===== src/rtl/llc_cmd_frontend.sv =====
// llc_cmd_frontend: request front end that filters trace commands, buffers them in a FIFO and splits addresses for the LLC
// Ports:
//   clk, rst                          clock, asynchronous active-high reset
//   in_valid/in_ready/in_command/in_address   request handshake from the trace source
//   op_valid/op_ready/op_command/op_tag/op_index/op_offset   registered FIFO head to the cache
//   fill_level                        FIFO occupancy
//   rd_cnt/wr_cnt/snp_cnt/err_cnt     saturating per-class request counters
module llc_cmd_frontend #(
    parameter int ADDR_W   = 32,
    parameter int OFFSET_W = 6,
    parameter int INDEX_W  = 14,
    parameter int DEPTH    = 8,
    parameter int CNT_W    = 16
) (
    input  logic                                 clk,
    input  logic                                 rst,
    input  logic                                 in_valid,
    output logic                                 in_ready,
    input  logic [4:0]                           in_command,
    input  logic [ADDR_W-1:0]                    in_address,
    output logic                                 op_valid,
    input  logic                                 op_ready,
    output logic [3:0]                           op_command,
    output logic [ADDR_W-INDEX_W-OFFSET_W-1:0]   op_tag,
    output logic [INDEX_W-1:0]                   op_index,
    output logic [OFFSET_W-1:0]                  op_offset,
    output logic [$clog2(DEPTH):0]               fill_level,
    output logic [CNT_W-1:0]                     rd_cnt,
    output logic [CNT_W-1:0]                     wr_cnt,
    output logic [CNT_W-1:0]                     snp_cnt,
    output logic [CNT_W-1:0]                     err_cnt
);
    localparam int AW = $clog2(DEPTH);
    localparam int EW = 4 + ADDR_W;

    logic [EW-1:0]     r_mem [DEPTH];
    logic [AW:0]       r_wp, r_rp, w_wp_n, w_rp_n, w_cnt_n;
    logic [3:0]        r_cmd;
    logic [ADDR_W-1:0] r_addr;
    logic              r_op_valid, r_in_ready;
    logic [CNT_W-1:0]  r_rd, r_wr, r_snp, r_err;
    logic              w_legal, w_acc, w_push, w_pop;
    logic              w_rd, w_wr, w_snp, w_err;
    logic [EW-1:0]     w_in_ent, w_head;

    function automatic logic [CNT_W-1:0] sat_inc(input logic [CNT_W-1:0] c, input logic en);
        return (en && c != '1) ? c + 1'b1 : c;
    endfunction

    always_comb begin
        w_legal  = in_command <= 5'd6 || in_command == 5'd8 || in_command == 5'd9;
        w_acc    = in_valid && r_in_ready;
        w_push   = w_acc && w_legal;
        w_pop    = r_op_valid && op_ready;
        w_rd     = w_acc && (in_command == 5'd0 || in_command == 5'd2);
        w_wr     = w_acc && in_command == 5'd1;
        w_snp    = w_acc && in_command >= 5'd3 && in_command <= 5'd6;
        w_err    = w_acc && !w_legal;
        w_wp_n   = r_wp + {{AW{1'b0}}, w_push};
        w_rp_n   = r_rp + {{AW{1'b0}}, w_pop};
        w_cnt_n  = w_wp_n - w_rp_n;
        w_in_ent = {in_command[3:0], in_address};
        // next head is the slot being written this cycle: bypass the array
        w_head   = (w_push && w_rp_n == r_wp) ? w_in_ent : r_mem[w_rp_n[AW-1:0]];
    end

    always_ff @(posedge clk)
        if (w_push) r_mem[r_wp[AW-1:0]] <= w_in_ent;

    always_ff @(posedge clk or posedge rst) begin
        if (rst) begin
            r_wp       <= '0;
            r_rp       <= '0;
            r_cmd      <= '0;
            r_addr     <= '0;
            r_op_valid <= 1'b0;
            r_in_ready <= 1'b0;
            r_rd       <= '0;
            r_wr       <= '0;
            r_snp      <= '0;
            r_err      <= '0;
        end else begin
            r_wp       <= w_wp_n;
            r_rp       <= w_rp_n;
            r_op_valid <= w_cnt_n != '0;
            r_in_ready <= w_cnt_n != (AW+1)'(DEPTH);
            if (w_cnt_n != '0) {r_cmd, r_addr} <= w_head;
            r_rd       <= sat_inc(r_rd, w_rd);
            r_wr       <= sat_inc(r_wr, w_wr);
            r_snp      <= sat_inc(r_snp, w_snp);
            r_err      <= sat_inc(r_err, w_err);
        end
    end

    assign in_ready   = r_in_ready;
    assign op_valid   = r_op_valid;
    assign op_command = r_cmd;
    assign op_tag     = r_addr[ADDR_W-1:INDEX_W+OFFSET_W];
    assign op_index   = r_addr[INDEX_W+OFFSET_W-1:OFFSET_W];
    assign op_offset  = r_addr[OFFSET_W-1:0];
    assign fill_level = r_wp - r_rp;
    assign rd_cnt     = r_rd;
    assign wr_cnt     = r_wr;
    assign snp_cnt    = r_snp;
    assign err_cnt    = r_err;
endmodule


===== config.mk =====
export PLATFORM = asap7
export DESIGN_NAME = llc_cmd_frontend
export DESIGN_NICKNAME = d
export VERILOG_FILES = /design/src/rtl/llc_cmd_frontend.sv
export SDC_FILE = /design/constraint.sdc
export NUM_CORES = 1
export LEC_CHECK = 0
export BUFFER_PORTS_ARGS = -buffer_cell BUFx2_ASAP7_75t_R
export CELL_PAD_IN_SITES_DETAIL_PLACEMENT = 1
export CELL_PAD_IN_SITES_GLOBAL_PLACEMENT = 1
export CORE_MARGIN = 3
export CORE_UTILIZATION = 44
export CORNER = BC
export DETAILED_ROUTE_END_ITERATION = 8
export PLACE_DENSITY = 0.88
export SETUP_SLACK_MARGIN = 5.0
export SYNTH_ARGS = -nofsm -noshare
export SYNTH_HDL_FRONTEND = slang
export SYNTH_SLANG_ARGS = --single-unit

===== constraint.sdc =====
# times in ps, capacitances in fF
create_clock -name clk -period 250 [get_ports clk]
set_input_delay 25 -clock clk [delete_from_list [all_inputs] [get_ports clk]]
set_output_delay 25 -clock clk [all_outputs]
set_load 0.5 [all_outputs]

After elaboration in Yosys (flattened, before gate mapping) --
Memories as Yosys holds them, arrays and structs flattened. Cells that the tools add are included. Widths: inputs -> output; s select.
Word-level totals: memories 1, bits of input ports 41, flip-flop bits (word level) 110, output and inout port bits 106, logic and storage cells 53, memory bits (writable) 288
Memories:
- r_mem | depth 8, bits a word 36, read ports 1, clocked after memory_dff 0, wr ports 1, line 36 | logic [EW-1:0] r_mem [DEPTH];
Operators by class: add/sub/neg operators 8, equality and inequality tests 10, mux-type cells 3, order comparisons 2, reduce and logical (&&, ||, !) cells 19
Operators with widths (number):
- $add 16x1->16 const B | 4
- $ne 16x16->1 const B | 4
- $mux 36 | 1
- $logic_and 1x1->1 | 13
- $eq 5x4->1 const B | 2
- $add 4x1->4 | 2
- $sub 4x4->4 | 2
- $eq 5x1->1 const B | 1
- $eq 5x2->1 const B | 1
- $ge 5x2->1 const B | 1
- $le 5x3->1 const B | 1
- $logic_not 5->1 | 1
- $eq 4x4->1 | 1
- $ne 4x4->1 const B | 1
- $reduce_bool 4->1 | 1
- $logic_or 1x1->1 | 3
- $mux 1 | 2
- $logic_not 1->1 | 1

Longest topological paths before layout --
depth in word-level cells 7, mapped depth 12, depth with buffers taken out 8

Worst setup path after synthesis --
No wires, ideal clock.
path type register to register, start point register r_op_valid (netlist: op_valid), end point register r_addr[10], cell stages (with the launch flop) 12, arrival 272.2 ps, period minus slack after synthesis 287.2 ps, library setup time 15.0 ps, setup slack -37.2 ps, buffers on the path 3, required time 235.0 ps, path through DFFASRHQNx1 -> INVx2 -> AND4x1 -> OR2x2 -> BUFx3 -> INVx1 -> BUFx2 -> BUFx2 -> OA211x2 -> OR3x1 -> AO31x2 -> AOI21x1
Between the ends: longest elaborated chain between the ends 5, elaborated cells on any way between the ends 8, those cells by class add/sub: 2; eq/ne: 1; mux: 1; reduce/logical: 3; memory: 1
RTL lines:
- start, declared | line 40 | logic r_op_valid, r_in_ready;
- start signal, assigned | line 76 | r_op_valid <= 1'b0;
- start signal, assigned | line 85 | r_op_valid <= w_cnt_n != '0;
- $logic_and 1x1->1 * | line 54 | w_pop = r_op_valid && op_ready;
- $add 4x1->4 * | line 60 | w_rp_n = r_rp + {{AW{1'b0}}, w_pop};
- branches (longest 3 deep; another with $sub 4x4->4)
- end signal, assigned | line 87 | if (w_cnt_n != '0) {r_cmd, r_addr} <= w_head;
- end, declared | line 39 | logic [ADDR_W-1:0] r_addr;
Mark *: on every way between the ends. A chain may end at the register's enable or synchronous reset.

Worst setup path after layout --
start point register r_rp[0], end point register r_addr[23]
Between the ends: longest elaborated chain between the ends 4, elaborated cells on any way between the ends 7, those cells by class add/sub: 2; eq/ne: 1; mux: 1; reduce/logical: 2; memory: 1
RTL lines:
- start, declared | line 37 | logic [AW:0] r_wp, r_rp, w_wp_n, w_rp_n, w_cnt_n;
- start signal, assigned | line 84 | r_rp <= w_rp_n;
- $add 4x1->4 * | line 60
- branches (longest 3 deep; another with $sub 4x4->4)
Marked as above.

==> impl_metrics.env <==
export IMPL_maxCapViolations=0
export IMPL_vias_per_cell=8.214
export IMPL_port_buffers=146
export IMPL_dpl_hpwl_um=6220
export IMPL_fin_util_pct=51.72
export IMPL_path_class="register to register"
export IMPL_syn_area_per_cell_um2=0.1264
export IMPL_critPathMaxFanout=8
export IMPL_p_per_area_nw_per_um2=43130
export IMPL_initial_utilization_pct=44.62
export IMPL_clock_latency_ps=76
export IMPL_regArea_um2=125.7
export IMPL_die_w_um=33.05
export IMPL_ys_seq_area_share_pct=39.03
export IMPL_postLayoutCellArea_um2=373.3
export IMPL_place_ws_ps=-21.30
export IMPL_cp_end_kind="register"
export IMPL_multi_input_area_um2=166.5
export IMPL_vias=26240
export IMPL_htree_levels=1
export IMPL_clk_pin_slew_ps=16
export IMPL_ys_types=35
export IMPL_drive_gt1_share_pct=33.23
export IMPL_max_slew_margin_rel_pct=52.45
export IMPL_ys_warn_count=1
export IMPL_dpl_cell_area_um2=344.7
export IMPL_p_total_uw=16100
export IMPL_violations="negative setup slack"
export IMPL_netlist_top_cells_area="DFFHQNx1 26%, DFFASRHQNx1 13%, AO21x1 8.9%, AO22x1 5.9%, OA211x2 5.5%"
export IMPL_die_height_um=33.05
export IMPL_setup_viol=59
export IMPL_cp_arrival_ps=350
export IMPL_peakVddDrop_uv=15300
export IMPL_dr_pass1_iters=4
export IMPL_grt_pass1_vias=24270
export IMPL_synth_async_sr_flop_share_pct=27.64
export IMPL_tightest_slew_ps=152.2
export IMPL_post_route_period_util_pct=117.7
export IMPL_synth_most_common_cell="AO21x1"
export IMPL_coreArea_um2=721.7
export IMPL_holdWs_ps=3.255
export IMPL_grt_max_degree=73
export IMPL_grt_overflow_total=0
export IMPL_synthTopCellsByCount="327 x AO21x1, 301 x INVx1, 288 x DFFHQNx1, 227 x BUFx2"
export IMPL_clock_sinks=398
export IMPL_place_gp_congestion=0.5818
export IMPL_rows=99
export IMPL_die_area_um2=1092
export IMPL_cts_tree="done"
export IMPL_drc=0
export IMPL_reg2reg_slack_ps=-44
export IMPL_layout_nets=2973
export IMPL_n_antenna_cell=0
export IMPL_drtIter0Drc=602
export IMPL_fin_crit_ps=294.3
export IMPL_ios=147
export IMPL_netlist_area_um2=322.0
export IMPL_grt_first_pass_wirelength_um=14500
export IMPL_final_max_slew_violation_count=0
export IMPL_yosys_most_used_dff="DFFHQNx1"
export IMPL_synth_top_area_share_pct=26.08
export IMPL_timing_hold_violations_final=0
export IMPL_synth_top_cell_by_area="DFFHQNx1"
export IMPL_wl_per_cell_um=3.159
export IMPL_synthCells=2548
export IMPL_cp_required_ps=306
export IMPL_rsz0062_at_grt="yes"
export IMPL_num_fill_cells=4784
export IMPL_routed_wirelength_um=10090
export IMPL_synth_seq_cells=398
export IMPL_track_usage_pct=10.41
export IMPL_cts_made_buffers=22
export IMPL_ant_nets=0
export IMPL_hp_class="input pin to register"
export IMPL_skew_ps=9.830
export IMPL_status="finished with violations"
export IMPL_p_leak_uw=0.2338
export IMPL_clk_path_buf_depth=3
export IMPL_cts_root_buffer="BUFx8"
export IMPL_fmax_ghz=3.398
export IMPL_worstSetupStartpointType="register"
export IMPL_area_delta_synth_final_pct=15.93
export IMPL_fin_ws_ps=-44.28
==> cell type report <==
| type | instances | area share, % |
|---|---|---|
| tap | 248 | 1.937 |
| inverter | 302 | 3.574 |
| tie | 110 | 1.289 |
| sequential | 398 | 33.67 |
| clock buffer | 32 | 2.457 |
| multi-input combinational | 1613 | 44.61 |
| timing repair buffer | 483 | 12.21 |
| clock inverter | 8 | 0.2539 |
==> per-layer routing <==
layer,global-route usage (%),share of wire [%],routed length [um],up-vias
M1,-,-,-,9289
M4,2.616,14,1412,222
M2,22.72,32,3240,14540
M7,0.03079,0,0,-
M3,22.69,51,5124,2177
M6,0,0.099,10,0
M5,2.101,3.0,302,6
==> where the power goes <==
part,leakage (uW),internal [uW],total (uW),switching [uW]
logic,0.168,4840,8950,4110
clock network,0.00973,1070,1980,918
registers,0.0556,4190,5160,969
total,0.234,10100,16100,6000
==> layout by cell type (no fill, tap or decap), types with 36 or more instances in the layout <==
cell	n
INVx1	296
XNOR2x2	50
BUFx6f	74
AO22x1	144
AOI21x1	42
DFFHQNx1	288
OA21x2	81
DFFASRHQNx1	110
OA211x2	152
TIEHIx1	110
AND3x1	155
BUFx2	268
AO31x2	36
AND2x2	94
BUFx3	120
OR3x1	136
NOR2x1	157
AO21x1	327
NAND2x1	151
==> sequential cells by signal (all words and copies together) (netlist names) <==
signal      count
op_command      4
in_ready        1
r_rp            4
wr_cnt         16
err_cnt        16
op_valid        1
r_addr         32
r_mem         288
snp_cnt        16
rd_cnt         16
r_wp            4
==> worst max-delay path: stages (launching register included) <==
cell and delay [ps]:
DFFASRHQNx1 48, BUFx3 20, BUFx3 13, BUFx6f 12, BUFx6f 12, OA21x2 18, OR4x1 31, AO21x1 19
OA211x2 30, BUFx6f 21, BUFx12f 17, AND3x1 16, AOI21x1 9
==> stage by stage <==
stage / std cells / setup TNS [ps]
4_1_cts: 3172 / -1023
6_report: 3194 / -1589
2_1_floorplan: 2657 / -484.9
3_5_place_dp: 2974 / -1137
5_1_grt: 3194 / -1701
3_3_place_gp: 2974 / -1086
==> logic make-up after synthesis <==
family | after synthesis | synth area share, %
other | 1 | 0.01358
flip-flops | 398 | 39.03
AO/OA/AOI/OAI | 799 | 27.63
adder cells (fa/ha/maj) | 2 | 0.1268
buffers and inverters | 536 | 9.554
AND/OR/NAND/NOR | 758 | 20.95
XOR/XNOR | 54 | 2.694
==> final timing paths <==
path / end / from / cells past startpoint
setup / recovery: r_addr[23] / r_rp[0] / 12
min in group asynchronous: op_command[0] / rst / 6
max in group asynchronous: wr_cnt[5] / rst / 6
hold reg to reg: rd_cnt[15] / rd_cnt[15] / 1
hold / removal: r_mem[4][25] / in_address[25] / 4
setup reg to reg: r_addr[23] / r_rp[0] / 12
==> timing repair <==
action,in CTS,in global routing
hold endpoints to repair,318,1
endpoints found under the setup margin,86,167
pin swaps,32,30
hold buffers,120,1
gates resized for setup,54,38
cloned,13,6
setup buffers,25,16
Note: power is estimated with default switching activity, not from simulation.
